$ cat config.mk
export PLATFORM = ihp-sg13g2
export DESIGN_NAME = lsu_bus_responder_flat
export DESIGN_NICKNAME = d
export VERILOG_FILES = /design/src/rtl/lsu_bus_responder_pkg.sv /design/src/rtl/lsu_bus_responder_if.sv /design/src/rtl/lsu_bus_responder_timeout_ctr.sv /design/src/rtl/lsu_bus_responder.sv /design/src/flat_wrapper.sv
export SDC_FILE = /design/constraint.sdc
export NUM_CORES = 1
export LEC_CHECK = 0
export BUFFER_PORTS_ARGS = -buffer_cell sg13g2_buf_2
export CAP_MARGIN = 25
export CORE_MARGIN = 24
export CORE_UTILIZATION = 48
export DETAILED_ROUTE_END_ITERATION = 16
export GPL_TIMING_DRIVEN = 0
export PLACE_DENSITY = 0.82
export SLEW_MARGIN = 5
export SYNTH_ARGS = -nofsm -noshare
export SYNTH_HDL_FRONTEND = slang
export SYNTH_SLANG_ARGS = --single-unit
export TNS_END_PERCENT = 10
$ cat constraint.sdc
create_clock -name clk_i -period 1.1 [get_ports clk_i]
set_input_delay 0.22 -clock clk_i [delete_from_list [all_inputs] [get_ports clk_i]]
set_output_delay 0.22 -clock clk_i [all_outputs]
set_load 0.02 [all_outputs]
$ cat src/rtl/lsu_bus_responder_pkg.sv
// Shared types and helpers for the LSU bus responder.
package lsu_bus_responder_pkg;

  typedef enum logic [1:0] {
    IDLE  = 2'd0,
    REQ   = 2'd1,
    RESP  = 2'd2,
    DRAIN = 2'd3
  } lsu_resp_state_t;

  localparam int unsigned LSU_TIMEOUT_DEFAULT = 64;

  function automatic logic [31:0] word_addr(input logic [31:0] byte_addr);
    return {byte_addr[31:2], 2'b00};
  endfunction

  // Loads always fetch the whole word; MEM1 selects lanes afterwards.
  function automatic logic [3:0] bus_byte_en(input logic we, input logic [3:0] wsel);
    return we ? wsel : 4'hF;
  endfunction

endpackage

$ cat src/rtl/lsu_bus_responder_if.sv
// LSU request port and data-bus port of the responder, bundled with directional modports.
interface lsu_bus_responder_if;

  logic        lsu_req_i;
  logic [31:0] lsu_addr_i;
  logic        lsu_we_i;
  logic [3:0]  lsu_wsel_byte_i;
  logic [31:0] lsu_wdata_i;
  logic        lsu_req_stall_o;
  logic [31:0] lsu_rdata_o;
  logic        lsu_req_done_o;
  logic        lsu_err_o;

  logic        bus_req_o;
  logic [31:0] bus_addr_o;
  logic        bus_we_o;
  logic [3:0]  bus_be_o;
  logic [31:0] bus_wdata_o;
  logic        bus_gnt_i;
  logic        bus_rvalid_i;
  logic [31:0] bus_rdata_i;
  logic        bus_err_i;

  // Handshakes: a request is accepted only in a cycle where the responder is not stalling;
  // the bus address phase completes when bus_req_o & bus_gnt_i, and exactly one
  // bus_rvalid_i follows in a later cycle; lsu_req_done_o is a single-cycle pulse.
  modport slave (
    input  lsu_req_i, lsu_addr_i, lsu_we_i, lsu_wsel_byte_i, lsu_wdata_i,
    input  bus_gnt_i, bus_rvalid_i, bus_rdata_i, bus_err_i,
    output lsu_req_stall_o, lsu_rdata_o, lsu_req_done_o, lsu_err_o,
    output bus_req_o, bus_addr_o, bus_we_o, bus_be_o, bus_wdata_o
  );

  modport master (
    output lsu_req_i, lsu_addr_i, lsu_we_i, lsu_wsel_byte_i, lsu_wdata_i,
    output bus_gnt_i, bus_rvalid_i, bus_rdata_i, bus_err_i,
    input  lsu_req_stall_o, lsu_rdata_o, lsu_req_done_o, lsu_err_o,
    input  bus_req_o, bus_addr_o, bus_we_o, bus_be_o, bus_wdata_o
  );

endinterface

$ cat src/rtl/lsu_bus_responder_timeout_ctr.sv
// Clearable up-counter flagging expiry after TIMEOUT_CYCLES enabled cycles; 0 disables it.
module lsu_bus_responder_timeout_ctr #(
  parameter int unsigned TIMEOUT_CYCLES = 64
) (
  input  logic clk_i,
  input  logic rstn_i,
  input  logic clr_i,
  input  logic en_i,
  output logic expired_o
);

  localparam bit          ENABLED = (TIMEOUT_CYCLES > 0);
  localparam int unsigned CW      = ENABLED ? $clog2(TIMEOUT_CYCLES + 1) : 1;
  localparam logic [CW-1:0] LAST  = ENABLED ? CW'(TIMEOUT_CYCLES - 1) : '0;

  logic [CW-1:0] cnt;

  always_ff @(posedge clk_i or negedge rstn_i) begin
    if (!rstn_i) begin
      cnt <= '0;
    end else if (!ENABLED || clr_i || !en_i) begin
      cnt <= '0;
    end else begin
      cnt <= cnt + 1'b1;
    end
  end

  assign expired_o = ENABLED && en_i && (cnt == LAST);

endmodule

$ cat src/rtl/lsu_bus_responder.sv
// Single-outstanding LSU responder: turns a MEM1 strobe into a bus req/gnt/rvalid transaction.
module lsu_bus_responder
  import lsu_bus_responder_pkg::*;
#(
  parameter int unsigned TIMEOUT_CYCLES = LSU_TIMEOUT_DEFAULT
) (
  input  logic            clk_i,
  input  logic            rstn_i,
  lsu_bus_responder_if.slave lsu,
  output lsu_resp_state_t dbg_state_o
);

  lsu_resp_state_t state;
  logic        bus_req_q;
  logic        done_q;
  logic        err_q;
  logic [31:0] rdata_q;
  logic [31:0] addr_q;
  logic        we_q;
  logic [3:0]  be_q;
  logic [31:0] wdata_q;

  logic accept;
  logic in_wait;
  logic leave;
  logic expired;

  assign accept  = (state == IDLE) && lsu.lsu_req_i;
  assign in_wait = (state != IDLE);
  assign leave   = ((state == REQ) && (lsu.bus_gnt_i || expired)) ||
                   (((state == RESP) || (state == DRAIN)) && (lsu.bus_rvalid_i || expired));

  lsu_bus_responder_timeout_ctr #(
    .TIMEOUT_CYCLES(TIMEOUT_CYCLES)
  ) u_timeout (
    .clk_i    (clk_i),
    .rstn_i   (rstn_i),
    .clr_i    (leave),
    .en_i     (in_wait),
    .expired_o(expired)
  );

  // Payload is captured only on acceptance, so it stays stable while the bus withholds grant.
  always_ff @(posedge clk_i or negedge rstn_i) begin
    if (!rstn_i) begin
      addr_q  <= '0;
      we_q    <= 1'b0;
      be_q    <= '0;
      wdata_q <= '0;
    end else if (accept) begin
      addr_q  <= word_addr(lsu.lsu_addr_i);
      we_q    <= lsu.lsu_we_i;
      be_q    <= bus_byte_en(lsu.lsu_we_i, lsu.lsu_wsel_byte_i);
      wdata_q <= lsu.lsu_wdata_i;
    end
  end

  always_ff @(posedge clk_i or negedge rstn_i) begin
    if (!rstn_i) begin
      state     <= IDLE;
      bus_req_q <= 1'b0;
      done_q    <= 1'b0;
      err_q     <= 1'b0;
      rdata_q   <= '0;
    end else begin
      done_q <= 1'b0;
      err_q  <= 1'b0;
      case (state)
        IDLE: begin
          if (lsu.lsu_req_i) begin
            bus_req_q <= 1'b1;
            state     <= REQ;
          end
        end
        REQ: begin
          if (lsu.bus_gnt_i) begin
            bus_req_q <= 1'b0;
            state     <= RESP;
          end else if (expired) begin
            bus_req_q <= 1'b0;
            done_q    <= 1'b1;
            err_q     <= 1'b1;
            state     <= IDLE;
          end
        end
        RESP: begin
          if (lsu.bus_rvalid_i) begin
            done_q <= 1'b1;
            err_q  <= lsu.bus_err_i;
            if (!we_q) rdata_q <= lsu.bus_rdata_i;
            state  <= IDLE;
          end else if (expired) begin
            done_q <= 1'b1;
            err_q  <= 1'b1;
            state  <= DRAIN;
          end
        end
        DRAIN: begin
          // Swallow the late response so it cannot be paired with the next request.
          if (lsu.bus_rvalid_i || expired) state <= IDLE;
        end
        default: state <= IDLE;
      endcase
    end
  end

  assign lsu.lsu_req_stall_o = (state != IDLE);
  assign lsu.lsu_rdata_o     = rdata_q;
  assign lsu.lsu_req_done_o  = done_q;
  assign lsu.lsu_err_o       = err_q;
  assign lsu.bus_req_o       = bus_req_q;
  assign lsu.bus_addr_o      = addr_q;
  assign lsu.bus_we_o        = we_q;
  assign lsu.bus_be_o        = be_q;
  assign lsu.bus_wdata_o     = wdata_q;
  assign dbg_state_o         = state;

  a_no_gnt_with_rvalid: assert property (@(posedge clk_i) disable iff (!rstn_i)
    (state == REQ) |-> !(lsu.bus_gnt_i && lsu.bus_rvalid_i));

  a_no_stray_rvalid: assert property (@(posedge clk_i) disable iff (!rstn_i)
    ((state == IDLE) || (state == REQ)) |-> !lsu.bus_rvalid_i);

endmodule

$ cat src/flat_wrapper.sv
// flat-port wrapper written by rule: the top's interface ports become plain ports
module lsu_bus_responder_flat import lsu_bus_responder_pkg::*;
#(
  parameter int unsigned TIMEOUT_CYCLES = LSU_TIMEOUT_DEFAULT
)
  (clk_i, rstn_i, dbg_state_o, lsu_lsu_req_i, lsu_lsu_addr_i, lsu_lsu_we_i, lsu_lsu_wsel_byte_i, lsu_lsu_wdata_i, lsu_bus_gnt_i, lsu_bus_rvalid_i, lsu_bus_rdata_i, lsu_bus_err_i, lsu_lsu_req_stall_o, lsu_lsu_rdata_o, lsu_lsu_req_done_o, lsu_lsu_err_o, lsu_bus_req_o, lsu_bus_addr_o, lsu_bus_we_o, lsu_bus_be_o, lsu_bus_wdata_o);
  lsu_bus_responder_if lsu_i ();
  input  logic clk_i;
  input  logic rstn_i;
  output lsu_resp_state_t dbg_state_o;
  input wire logic [$bits(lsu_i.lsu_req_i)-1:0] lsu_lsu_req_i;
  input wire logic [$bits(lsu_i.lsu_addr_i)-1:0] lsu_lsu_addr_i;
  input wire logic [$bits(lsu_i.lsu_we_i)-1:0] lsu_lsu_we_i;
  input wire logic [$bits(lsu_i.lsu_wsel_byte_i)-1:0] lsu_lsu_wsel_byte_i;
  input wire logic [$bits(lsu_i.lsu_wdata_i)-1:0] lsu_lsu_wdata_i;
  input wire logic [$bits(lsu_i.bus_gnt_i)-1:0] lsu_bus_gnt_i;
  input wire logic [$bits(lsu_i.bus_rvalid_i)-1:0] lsu_bus_rvalid_i;
  input wire logic [$bits(lsu_i.bus_rdata_i)-1:0] lsu_bus_rdata_i;
  input wire logic [$bits(lsu_i.bus_err_i)-1:0] lsu_bus_err_i;
  output wire logic [$bits(lsu_i.lsu_req_stall_o)-1:0] lsu_lsu_req_stall_o;
  output wire logic [$bits(lsu_i.lsu_rdata_o)-1:0] lsu_lsu_rdata_o;
  output wire logic [$bits(lsu_i.lsu_req_done_o)-1:0] lsu_lsu_req_done_o;
  output wire logic [$bits(lsu_i.lsu_err_o)-1:0] lsu_lsu_err_o;
  output wire logic [$bits(lsu_i.bus_req_o)-1:0] lsu_bus_req_o;
  output wire logic [$bits(lsu_i.bus_addr_o)-1:0] lsu_bus_addr_o;
  output wire logic [$bits(lsu_i.bus_we_o)-1:0] lsu_bus_we_o;
  output wire logic [$bits(lsu_i.bus_be_o)-1:0] lsu_bus_be_o;
  output wire logic [$bits(lsu_i.bus_wdata_o)-1:0] lsu_bus_wdata_o;
  assign lsu_i.lsu_req_i = lsu_lsu_req_i;
  assign lsu_i.lsu_addr_i = lsu_lsu_addr_i;
  assign lsu_i.lsu_we_i = lsu_lsu_we_i;
  assign lsu_i.lsu_wsel_byte_i = lsu_lsu_wsel_byte_i;
  assign lsu_i.lsu_wdata_i = lsu_lsu_wdata_i;
  assign lsu_i.bus_gnt_i = lsu_bus_gnt_i;
  assign lsu_i.bus_rvalid_i = lsu_bus_rvalid_i;
  assign lsu_i.bus_rdata_i = lsu_bus_rdata_i;
  assign lsu_i.bus_err_i = lsu_bus_err_i;
  assign lsu_lsu_req_stall_o = lsu_i.lsu_req_stall_o;
  assign lsu_lsu_rdata_o = lsu_i.lsu_rdata_o;
  assign lsu_lsu_req_done_o = lsu_i.lsu_req_done_o;
  assign lsu_lsu_err_o = lsu_i.lsu_err_o;
  assign lsu_bus_req_o = lsu_i.bus_req_o;
  assign lsu_bus_addr_o = lsu_i.bus_addr_o;
  assign lsu_bus_we_o = lsu_i.bus_we_o;
  assign lsu_bus_be_o = lsu_i.bus_be_o;
  assign lsu_bus_wdata_o = lsu_i.bus_wdata_o;
  lsu_bus_responder #(.TIMEOUT_CYCLES(TIMEOUT_CYCLES)) u_core (.clk_i(clk_i), .rstn_i(rstn_i), .lsu(lsu_i), .dbg_state_o(dbg_state_o));
endmodule
$ cat ihp-sg13g2_excerpts/config.mk
# From ihp-sg13g2/config.mk (excerpt)
# A value set with ?= is a default, which the design's own settings replace.
export DONT_USE_CELLS += \
sg13g2_lgcp_1 \
sg13g2_sighold \
sg13g2_slgcp_1 \
sg13g2_dfrbp_2
export IO_PLACER_V ?= Metal2
export IO_PLACER_H ?= Metal3
export CORE_MARGIN ?= 17.5
export PLACE_DENSITY ?= 0.65
export MIN_ROUTING_LAYER    ?= Metal2
export MAX_ROUTING_LAYER    ?= Metal5
$ cat ihp-sg13g2_excerpts/tech.lef
# From ihp-sg13g2/lef/sg13g2_tech.lef (excerpt)
LAYER Metal1
  TYPE ROUTING ;
  DIRECTION HORIZONTAL ;
  PITCH 0.42 ;
  WIDTH 0.16 ;
END Metal1
LAYER Metal2
  TYPE ROUTING ;
  DIRECTION VERTICAL ;
  PITCH 0.48 ;
  WIDTH 0.20 ;
END Metal2
LAYER Metal3
  TYPE ROUTING ;
  DIRECTION HORIZONTAL ;
  PITCH 0.42 ;
  WIDTH 0.20 ;
END Metal3
LAYER Metal4
  TYPE ROUTING ;
  DIRECTION VERTICAL ;
  PITCH 0.48 ;
  WIDTH 0.20 ;
END Metal4
LAYER Metal5
  TYPE ROUTING ;
  DIRECTION HORIZONTAL ;
  PITCH 0.42 ;
  WIDTH 0.20 ;
END Metal5
# From ihp-sg13g2/lef/sg13g2_stdcell.lef (excerpt)
SITE CoreSite
  CLASS CORE ;
  SIZE 0.48 BY 3.78 ;
END CoreSite
$ cat ihp-sg13g2_excerpts/setRC.tcl
# From ihp-sg13g2/setRC.tcl (excerpt)
# Resistance in kohm and capacitance in pF, per um of wire. Final timing uses extracted values instead.
set_layer_rc -layer Metal2 -resistance 2.53519E-03 -capacitance 1.69121E-04
set_layer_rc -layer Metal3 -resistance 1.54329E-03 -capacitance 1.82832E-04
set_layer_rc -layer Metal4 -resistance 6.31424E-04 -capacitance 1.66454E-04
set_layer_rc -layer Metal5 -resistance 6.84051E-04 -capacitance 8.57431E-05
set_wire_rc -signal -resistance 2.07259E-03 -capacitance 1.73072E-04
set_wire_rc -clock -resistance 2.48603E-03 -capacitance 1.44812E-04
$ cat ihp-sg13g2_excerpts/cells.lib
/* Parts of the Liberty data used for synthesis and timing (excerpt, values as in the source).
   Cells: for some kinds of gate, the type with the most instances after synthesis. Some cells of
   the worst setup path after synthesis are included. Some of that path's arcs have their delay
   table, with only the index points near the path's slews and loads. Everything else is left out.
   */
/* ihp-sg13g2/lib/sg13g2_stdcell_typ_1p20V_25C.lib */
library (sg13g2_stdcell_typ_1p20V_25C) {
  delay_model : table_lookup;
  capacitive_load_unit (1,pf);
  leakage_power_unit : "1pW";
  time_unit : "1ns";
  voltage_unit : "1V";
  nom_temperature : 25;
  nom_voltage : 1.2;
  operating_conditions (sg13g2_stdcell_typ_1p20V_25C) {
    process : 1;
    temperature : 25;
    voltage : 1.2;
  }
  lu_table_template (TIMING_DELAY_7x7ds1) {
    variable_1 : input_net_transition;
    variable_2 : total_output_net_capacitance;
  }
  cell (sg13g2_buf_8) {
    area : 23.5872;
    pin (X) {
      direction : "output";
      function : "A";
      max_capacitance : 2.4;
      timing () {
        related_pin : "A";
        timing_sense : positive_unate;
        timing_type : combinational;
        cell_rise (TIMING_DELAY_7x7ds1) {
          index_1 ("0.0966, 0.174, 0.3294");
          index_2 ("0.001, 0.1872");
          values ( \
            "0.0936785, 0.167695", \
            "0.118276, 0.194256", \
            "0.153844, 0.234287" \
          );
        }
      }
    }
    pin (A) {
      direction : "input";
      capacitance : 0.00856578;
    }
  }
  cell (sg13g2_dfrbpq_1) {
    area : 48.9888;
    cell_leakage_power : 510.516;
    pin (Q) {
      direction : "output";
      function : "IQ";
      max_capacitance : 0.3;
      timing () {
        related_pin : "CLK";
        timing_sense : non_unate;
        timing_type : rising_edge;
        cell_rise (TIMING_DELAY_7x7ds1) {
          index_1 ("0.0186, 0.0966, 0.174");
          index_2 ("0.0234, 0.039, 0.0648");
          values ( \
            "0.221556, 0.264872, 0.336742", \
            "0.259702, 0.303134, 0.374646", \
            "0.28525, 0.328671, 0.400172" \
          );
        }
      }
    }
    pin (CLK) {
      direction : "input";
      capacitance : 0.00276968;
    }
    pin (D) {
      direction : "input";
      capacitance : 0.00141962;
    }
    pin (RESET_B) {
      direction : "input";
      capacitance : 0.00508666;
    }
    ff (IQ,IQN) {
      clear : "RESET_B'";
      clocked_on : "CLK";
      next_state : "D";
    }
  }
  cell (sg13g2_mux2_1) {
    area : 18.144;
    cell_leakage_power : 246.339;
    pin (X) {
      direction : "output";
      function : "(!S*A0)+(S*A1)";
      max_capacitance : 0.3;
    }
    pin (A0) {
      direction : "input";
      capacitance : 0.00278055;
    }
    pin (A1) {
      direction : "input";
      capacitance : 0.00288461;
    }
    pin (S) {
      direction : "input";
      capacitance : 0.00505031;
    }
  }
  cell (sg13g2_nand2_1) {
    area : 7.2576;
    cell_leakage_power : 81.2456;
    pin (Y) {
      direction : "output";
      function : "!(A*B)";
      max_capacitance : 0.3;
      timing () {
        related_pin : "B";
        timing_sense : negative_unate;
        timing_type : combinational;
        cell_fall (TIMING_DELAY_7x7ds1) {
          index_1 ("0.0186, 0.0966");
          index_2 ("0.001, 0.0234");
          values ( \
            "0.0350609, 0.128175", \
            "0.0596944, 0.16506" \
          );
        }
      }
    }
    pin (A) {
      direction : "input";
      capacitance : 0.00288593;
    }
    pin (B) {
      direction : "input";
      capacitance : 0.00297812;
    }
  }
  cell (sg13g2_nor2_1) {
    area : 7.2576;
    cell_leakage_power : 82.9235;
    pin (Y) {
      direction : "output";
      function : "!(A+B)";
      max_capacitance : 0.3;
    }
    pin (A) {
      direction : "input";
      capacitance : 0.00304068;
    }
    pin (B) {
      direction : "input";
      capacitance : 0.00291906;
    }
  }
  cell (sg13g2_nor2_2) {
    area : 10.8864;
    pin (Y) {
      direction : "output";
      function : "!(A+B)";
      max_capacitance : 0.3;
      timing () {
        related_pin : "B";
        timing_sense : negative_unate;
        timing_type : combinational;
        cell_rise (TIMING_DELAY_7x7ds1) {
          index_1 ("0.0186, 0.0966");
          index_2 ("0.0234, 0.039");
          values ( \
            "0.0993172, 0.144975", \
            "0.133242, 0.179925" \
          );
        }
      }
    }
    pin (A) {
      direction : "input";
      capacitance : 0.00580332;
    }
    pin (B) {
      direction : "input";
      capacitance : 0.00560432;
    }
  }
  cell (sg13g2_o21ai_1) {
    area : 9.072;
    cell_leakage_power : 126.64;
    pin (Y) {
      direction : "output";
      function : "!((A1+A2)*B1)";
      max_capacitance : 0.3;
    }
    pin (A1) {
      direction : "input";
      capacitance : 0.00337155;
    }
    pin (A2) {
      direction : "input";
      capacitance : 0.0033406;
    }
    pin (B1) {
      direction : "input";
      capacitance : 0.00320963;
    }
  }
}
After elaboration in Yosys (flattened, before gate mapping)
Index checks and enable logic that the tools add are counted.
{"block": "totals", "mem_count": 0, "romBits": 0, "output_inout_bits": 107, "wordCells": 55, "inputBits": 107, "regBits": 111, "ram_bits": 0, "latchBits": 0}
{"block": "classes", "muxes": 19, "n_eq_ne": 8, "shift": 0, "bitwise_logic": 1, "n_div": 0, "n_reduce_logical": 16, "n_addsub": 1, "mul": 0, "order_cmp": 0}
{"op": "2-bit 2-to-1 mux", "count": 6}
{"op": "2-bit case mux with 4 select lines", "count": 1}
{"op": "7-bit by 1-bit adder with 7-bit output (second input constant)", "count": 1}
{"op": "7-bit by 6-bit equality test with 1-bit output (second input constant)", "count": 1}
{"op": "1-bit 2-to-1 mux", "count": 7}
{"op": "7-bit 2-to-1 mux", "count": 1}
{"op": "3-bit by 2-bit inequality test with 1-bit output (second input constant)", "count": 2}
{"op": "1-bit case mux with 2 select lines", "count": 3}
{"op": "3-bit AND reduction", "count": 2}
{"op": "1-bit logical OR", "count": 5}
{"op": "2-bit equality test (second input constant)", "count": 2}
{"op": "1-bit logical AND", "count": 4}
{"op": "4-bit 2-to-1 mux", "count": 1}
{"op": "2-bit inequality test (second input constant)", "count": 2}
{"op": "4-bit AND reduction", "count": 1}
{"op": "2-bit nonzero test", "count": 2}
{"op": "2-bit by 1-bit equality test with 1-bit output (second input constant)", "count": 1}
{"op": "2-bit zero test", "count": 1}
{"op": "1-bit zero test", "count": 1}
{"op": "1-bit NOT", "count": 1}

Logic depth before layout (Yosys ltp)
{"block": "logic_depth", "ltp_word": 7, "depth_mapped": 6, "mapped_depth_nobuf": 4}

By module
From an unflattened synthesis, not the netlist that was laid out.
{"block": "hier_totals", "cells_unflattened": 281, "hier_area_um2": 8017.8}
{"module": "lsu_bus_responder", "area_each_um2": 7431.8, "cells_per_inst": 250, "n_inst": 1, "seq_area_each_um2": 5094.8}
{"module": "lsu_bus_responder_timeout_ctr", "area_each_um2": 586.1, "cells_per_inst": 31, "n_inst": 1, "seq_area_each_um2": 342.9}

Worst setup path before layout
No wires, ideal clock.
{"block": "synth_path", "path_type": "flip-flop to flip-flop", "start": "register u_core.state[1], in the netlist u_core.dbg_state_o[1]", "end": "register u_core.rdata_q[0], in the netlist u_core.lsu.lsu_rdata_o[0]", "arrival_ps": 965, "path_stages_with_launch": 6, "period_less_slack_ps": 1087, "path_buffers": 1, "setup_slack_ps": 13, "setup_time_ps": 122, "t_required_ps": 978, "cell_sequence": "dfrbpq_1 > nor2b_2 > nand2_1 > nor2_2 > buf_8 > mux2_1"}
{"block": "synth_between", "elab_chain_cells": 2}
{"item": "from (decl)", "line_no": "lsu_bus_responder.sv:13", "source": "lsu_resp_state_t state;"}
{"item": "from (signal assigned)", "line_no": "lsu_bus_responder.sv:60", "source": "state <= IDLE;"}
{"item": "from (signal assigned)", "line_no": "lsu_bus_responder.sv:72", "source": "state <= REQ;"}
{"item": "from (signal assigned)", "line_no": "lsu_bus_responder.sv:78", "source": "state <= RESP;"}
{"item": "2-bit equality test", "line_no": "lsu_bus_responder.sv:68", "source": "case (state)"}
{"item": "3-bit AND reduction (no line)"}
{"item": "to (signal assigned)", "line_no": "lsu_bus_responder.sv:90", "source": "if (!we_q) rdata_q <= lsu.bus_rdata_i;"}
{"item": "to (decl)", "line_no": "lsu_bus_responder.sv:17", "source": "logic [31:0] rdata_q;"}
No other way between the ends.
A chain may end at the register's enable or synchronous reset.

Worst setup path after layout
{"block": "layout_path", "start": "register u_core.u_timeout.cnt[2]", "end": "register u_core.state[1], in the netlist u_core.dbg_state_o[1]"}
{"block": "layout_between", "elab_chain_cells": 5, "word_cells_on_any_way": 7, "classes_between": "4 x eq/ne; 3 x reduce/logical"}
{"item": "from (decl)", "line_no": "lsu_bus_responder_timeout_ctr.sv:16", "source": "logic [CW-1:0] cnt;"}
{"item": "from (signal assigned)", "line_no": "lsu_bus_responder_timeout_ctr.sv:24", "source": "cnt <= cnt + 1'b1;"}
{"item": "7-bit by 6-bit equality test with 1-bit output (*)", "line_no": "lsu_bus_responder_timeout_ctr.sv:28", "source": "assign expired_o = ENABLED && en_i && (cnt == LAST);"}
{"item": "1-bit logical AND (*)", "line_no": "lsu_bus_responder_timeout_ctr.sv:28"}
{"item": "1-bit logical OR", "line_no": "lsu_bus_responder.sv:100", "source": "if (lsu.bus_rvalid_i || expired) state <= IDLE;"}
{"item": "2-bit inequality test (no line)"}
{"item": "4-bit AND reduction (no line) (*)"}
{"item": "to (signal assigned)", "line_no": "lsu_bus_responder.sv:95", "source": "state <= DRAIN;"}
{"item": "to (signal assigned)", "line_no": "lsu_bus_responder.sv:100"}
{"item": "to (signal assigned)", "line_no": "lsu_bus_responder.sv:102", "source": "default: state <= IDLE;"}
Mark *: on every way between the ends. The rest lies on a longest branch, timed or not.

Use of the excerpt's cells after synthesis
{"cell_type": "dfrbpq_1", "count": 111, "total_area_um2": 5437.8}
{"cell_type": "mux2_1", "count": 96, "total_area_um2": 1741.8}
{"cell_type": "nand2_1", "count": 9, "total_area_um2": 65.3}
{"cell_type": "nor2_1", "count": 9, "total_area_um2": 65.3}
{"cell_type": "o21ai_1", "count": 8, "total_area_um2": 72.6}
{"cell_type": "buf_8", "count": 3, "total_area_um2": 70.8}
{"cell_type": "nor2_2", "count": 1, "total_area_um2": 10.9}
{"cell_type": "other types (16)", "count": 44, "total_area_um2": 422.7}
{"cell_type": "all cells", "count": 281, "total_area_um2": 7887.2}

Cell delays on the worst setup path before layout
No wires, ideal clock.
{"block": "synth_path_start", "path_type": "flip-flop to flip-flop", "launch_clock_arrival_ns": 0.0000}
{"cell_type": "dfrbpq_1", "arc": "CLK->Q", "edge_in_out": "rise->rise", "input_slew_ns": 0.0000, "output_load_pF": 0.0393, "cell_delay_ns": 0.2567, "t_out_ns": 0.2567}
{"cell_type": "nor2b_2", "arc": "B_N->Y", "edge_in_out": "rise->rise", "input_slew_ns": 0.1669, "output_load_pF": 0.0123, "cell_delay_ns": 0.1731, "t_out_ns": 0.4298}
{"cell_type": "nand2_1", "arc": "B->Y", "edge_in_out": "rise->fall", "input_slew_ns": 0.0836, "output_load_pF": 0.0085, "cell_delay_ns": 0.0900, "t_out_ns": 0.5198}
{"cell_type": "nor2_2", "arc": "B->Y", "edge_in_out": "fall->rise", "input_slew_ns": 0.0653, "output_load_pF": 0.0363, "cell_delay_ns": 0.1580, "t_out_ns": 0.6777}
{"cell_type": "buf_8", "arc": "A->X", "edge_in_out": "rise->rise", "input_slew_ns": 0.1675, "output_load_pF": 0.0510, "cell_delay_ns": 0.1366, "t_out_ns": 0.8143}
{"cell_type": "mux2_1", "arc": "S->X", "edge_in_out": "rise->fall", "input_slew_ns": 0.0446, "output_load_pF": 0.0014, "cell_delay_ns": 0.1510, "t_out_ns": 0.9653}
{"block": "synth_capture", "arrival_ns": 0.9653, "t_required_ns": 0.9779, "setup_slack_ns": 0.0127}

==> flow_metrics.tcl <==
set metrics [dict create \
    status "complete, but fails checks" \
    violations "max-fanout violations" \
    cp_slowest_cell "and4_2" \
    drt_wl_total_mm 18.97 \
    drv_fanout 1 \
    ys.flop_type "dfrbpq_1" \
    setup_viol 0 \
    clock_tree.buffer_depth 2 \
    die_w_um 176.2 \
    die_area_sq_um 31040 \
    routed_via_density 5.628 \
    hold_buffers 0 \
    hold_path.startpoint "lsu_bus_rdata_i[22]" \
    worst_slew_pin_slew_ns 0.2398 \
    syn_inst 281 \
    path_clk_slew_ns 0.04 \
    syn_avg_cell_area_sq_um 28.07 \
    synth_area_leaders "dfrbpq_1 (69%), mux2_1 (22%), o21ai_1 (0.92%)" \
    p_sw_share_pct 25.79 \
    finalCritPeriodShare_pct 95.44 \
    synth_commonest_cells "dfrbpq_1 (111), mux2_1 (96), nand2_1 (9), nor2_1 (9), o21ai_1 (8)" \
    fin_setup_tns_ns 0 \
    hold_viol_final 0 \
    crit_type "flop to flop" \
    drtIter0Drc 113 \
    rr_endpoint "u_core.dbg_state_o[1]" \
    grtUsageTotal_pct 8.056 \
    wl_per_cell_um 34.81 \
    worstSetupEndpointType "flop" \
    gp_congestion 0.6189 \
    fmax_mhz 952.5 \
    clock_power_share_pct 12.7 \
    n_antenna_cell 0 \
    clock_latency_ns 0.34 \
    tap_cells 0 \
    fin_skew_ns 0.004711 \
    dpl.hpwl_mm 15.83 \
    grt_overflow_total 0 \
    slew_viol_final 0 \
    cts_tree "built" \
    min_to "u_core.lsu.lsu_rdata_o[22]" \
    maxCapViolations 0 \
    die_y_um 176.2 \
    synth.most_common_cell "dfrbpq_1" \
    via_count 3067 \
    fin_nets 653 \
    crit_arrival_ns 1.27 \
    leakage_nw 426.3 \
    whs_path_depth 2 \
    clock_sinks 111 \
    p_per_area_nw_per_um2 1473 \
    portBuffers 209 \
    seq_area_frac_synth_pct 68.94 \
    max-vdd-ir-drop_mv 14.42 \
    initial_utilization_pct 49.34 \
    r2r_start "u_core.u_timeout.cnt[2]" \
    p_int_mw 11.64 \
    timing.final.crit_period_ns 1.050 \
    sequentialPowerShare_pct 55.2 \
    floorplan.rows 33 \
    num_io_pins 214 \
    core_area_sq_um 15990 \
    cp_cell_sequence "and4_2 > nand4_1 > buf_2 > o21ai_1 > o21ai_1" \
    path_max_fanout 5 \
    r2r_cells 5 \
    ys_warn_count 1 \
    ant_nets 0 \
    first_pass_iters 4 \
    antenna_found_initial 0 \
    reg2reg_slack_ns 0.05 \
    grt_pass1_vias 3429 \
    syn_to_final_growth_pct 34.99 \
    ys_types 23 \
    cts_buffers 17 \
    start_kind "flop" \
    synth_top_area_share_pct 68.94 \
    slowest_delay_ns 0.24 \
    cpMostUsedCell "o21ai_1" \
    root_buffer "buf_4" \
    synth_area_leader_cell "dfrbpq_1" \
    worstPathRequired_ns 1.32 \
    route.detailed.drc 0 \
    syn_area_sq_um 7887 \
    ys_ff_latch 111 \
    grt_pass1_wl_mm 26.90 \
    switching_power_mw 4.046 \
    comb_power_share_pct 32.1 \
    relSlewSlack_pct 90.44 \
    layout-drive-gt1-share_pct 47.52 \
    rsz0062_at_grt "yes" \
    hp-class "input port to flop" \
    grt_max_degree 17 \
    h-tree-depth 4 \
    p_total_mw 15.69 \
]
==> critical path: cells and delay by family, from the launching register on <==
kind / cells / cell delay [ns]
simple gates: 2 / 0.43
compound gates: 2 / 0.17
buf+inv: 1 / 0.14
flops: 1 / 0.21
==> final cells by class <==
type / count / area, sq um
Clock buffer: 17 / 391.9
Sequential cell: 111 / 5443
Fill cell: 726 / 5340
Timing Repair Buffer: 245 / 2332
Inverter: 5 / 30.84
Clock inverter: 1 / 5.443
Multi-Input combinational cell: 151 / 2263
Tie cell: 2 / 14.52
Buffer: 13 / 166.9
==> flip-flops by register name, indices dropped and copies added, names as in the netlist <==
signal	count
u_core.dbg_state_o	2
u_core.lsu.bus_addr_o	30
u_core.lsu.bus_be_o	4
u_core.lsu.bus_req_o	1
u_core.lsu.bus_wdata_o	32
u_core.lsu.bus_we_o	1
u_core.lsu.lsu_err_o	1
u_core.lsu.lsu_rdata_o	32
u_core.lsu.lsu_req_done_o	1
u_core.u_timeout.cnt	7
==> kinds of logic after synthesis <==
kind of cell | share of synthesized area, %
buf+inv | 2.323
flops | 68.94
other cells | 0.09202
mux | 22.08
simple gates | 4.118
xor+xnor | 0.9202
compound gates | 1.518
==> timing repair <==
action / CTS / global route
setup buffers: 3 / 4
endpoints found under the setup margin: 95 / 72
resized for setup: 26 / 12
pin swaps: 3 / 3
==> cell usage in the layout (no fill, tap or decap), types with 8 or more instances in the layout <==
cell type  netlist  layout
buf_2            7     216
dfrbpq_1       111     108
mux2_1          96      96
buf_8            3      29
buf_1            3      26
nor2_1           9       9
nand2_1          9       8
o21ai_1          8       8
==> layer usage <==
layer | GRT usage (%) | wire, um | vias to the layer above
Metal2 | 19.37 | 10080 | 1440
Metal4 | 0 | 130 | 0
Metal1 | - | - | 1596
Metal5 | 0 | 0 | -
Metal3 | 13.48 | 8759 | 31
==> worst max path at each step <==
| stage | startpoint | to | cells after the start |
|---|---|---|---|
| 2_1_floorplan | u_core.dbg_state_o[1] | u_core.lsu.lsu_rdata_o[0] | 5 |
| 3_3_place_gp | rstn_i | u_core.lsu.lsu_rdata_o[17] | 1 |
| 3_5_place_dp | u_core.dbg_state_o[0] | u_core.lsu.bus_wdata_o[1] | 7 |
| 4_1_cts | u_core.u_timeout.cnt[1] | u_core.dbg_state_o[0] | 4 |
| 5_1_grt | u_core.u_timeout.cnt[1] | u_core.dbg_state_o[1] | 5 |
| 6_report | u_core.u_timeout.cnt[2] | u_core.dbg_state_o[1] | 5 |
==> power by group through the flow <==
stage,Sequential (mW),Combinational [mW],Clock [mW]
global route,8.82,5.35,2.20
finish,8.66,5.03,2.00
floorplan,9.64,1.64,0
global placement,8.66,4.69,0
detailed placement,8.70,4.87,0
CTS,8.68,4.99,2.04
==> metrics by stage <==
step	hold slack (ns)	instance area, sq um	worst slack (ns)	util (%)	instances
floorplan	0.2587	7894	0.01266	-	282
global placement	0.2678	9791	-0.6709	61.24	491
detailed placement	0.2756	10000	-0.3862	62.56	520
CTS	0.05532	10540	-0.008978	65.92	541
global route	0.03124	10650	-0.03358	66.60	545
finish	0.07278	10650	0.05015	66.60	545
Power figures use the tool's default switching activity.
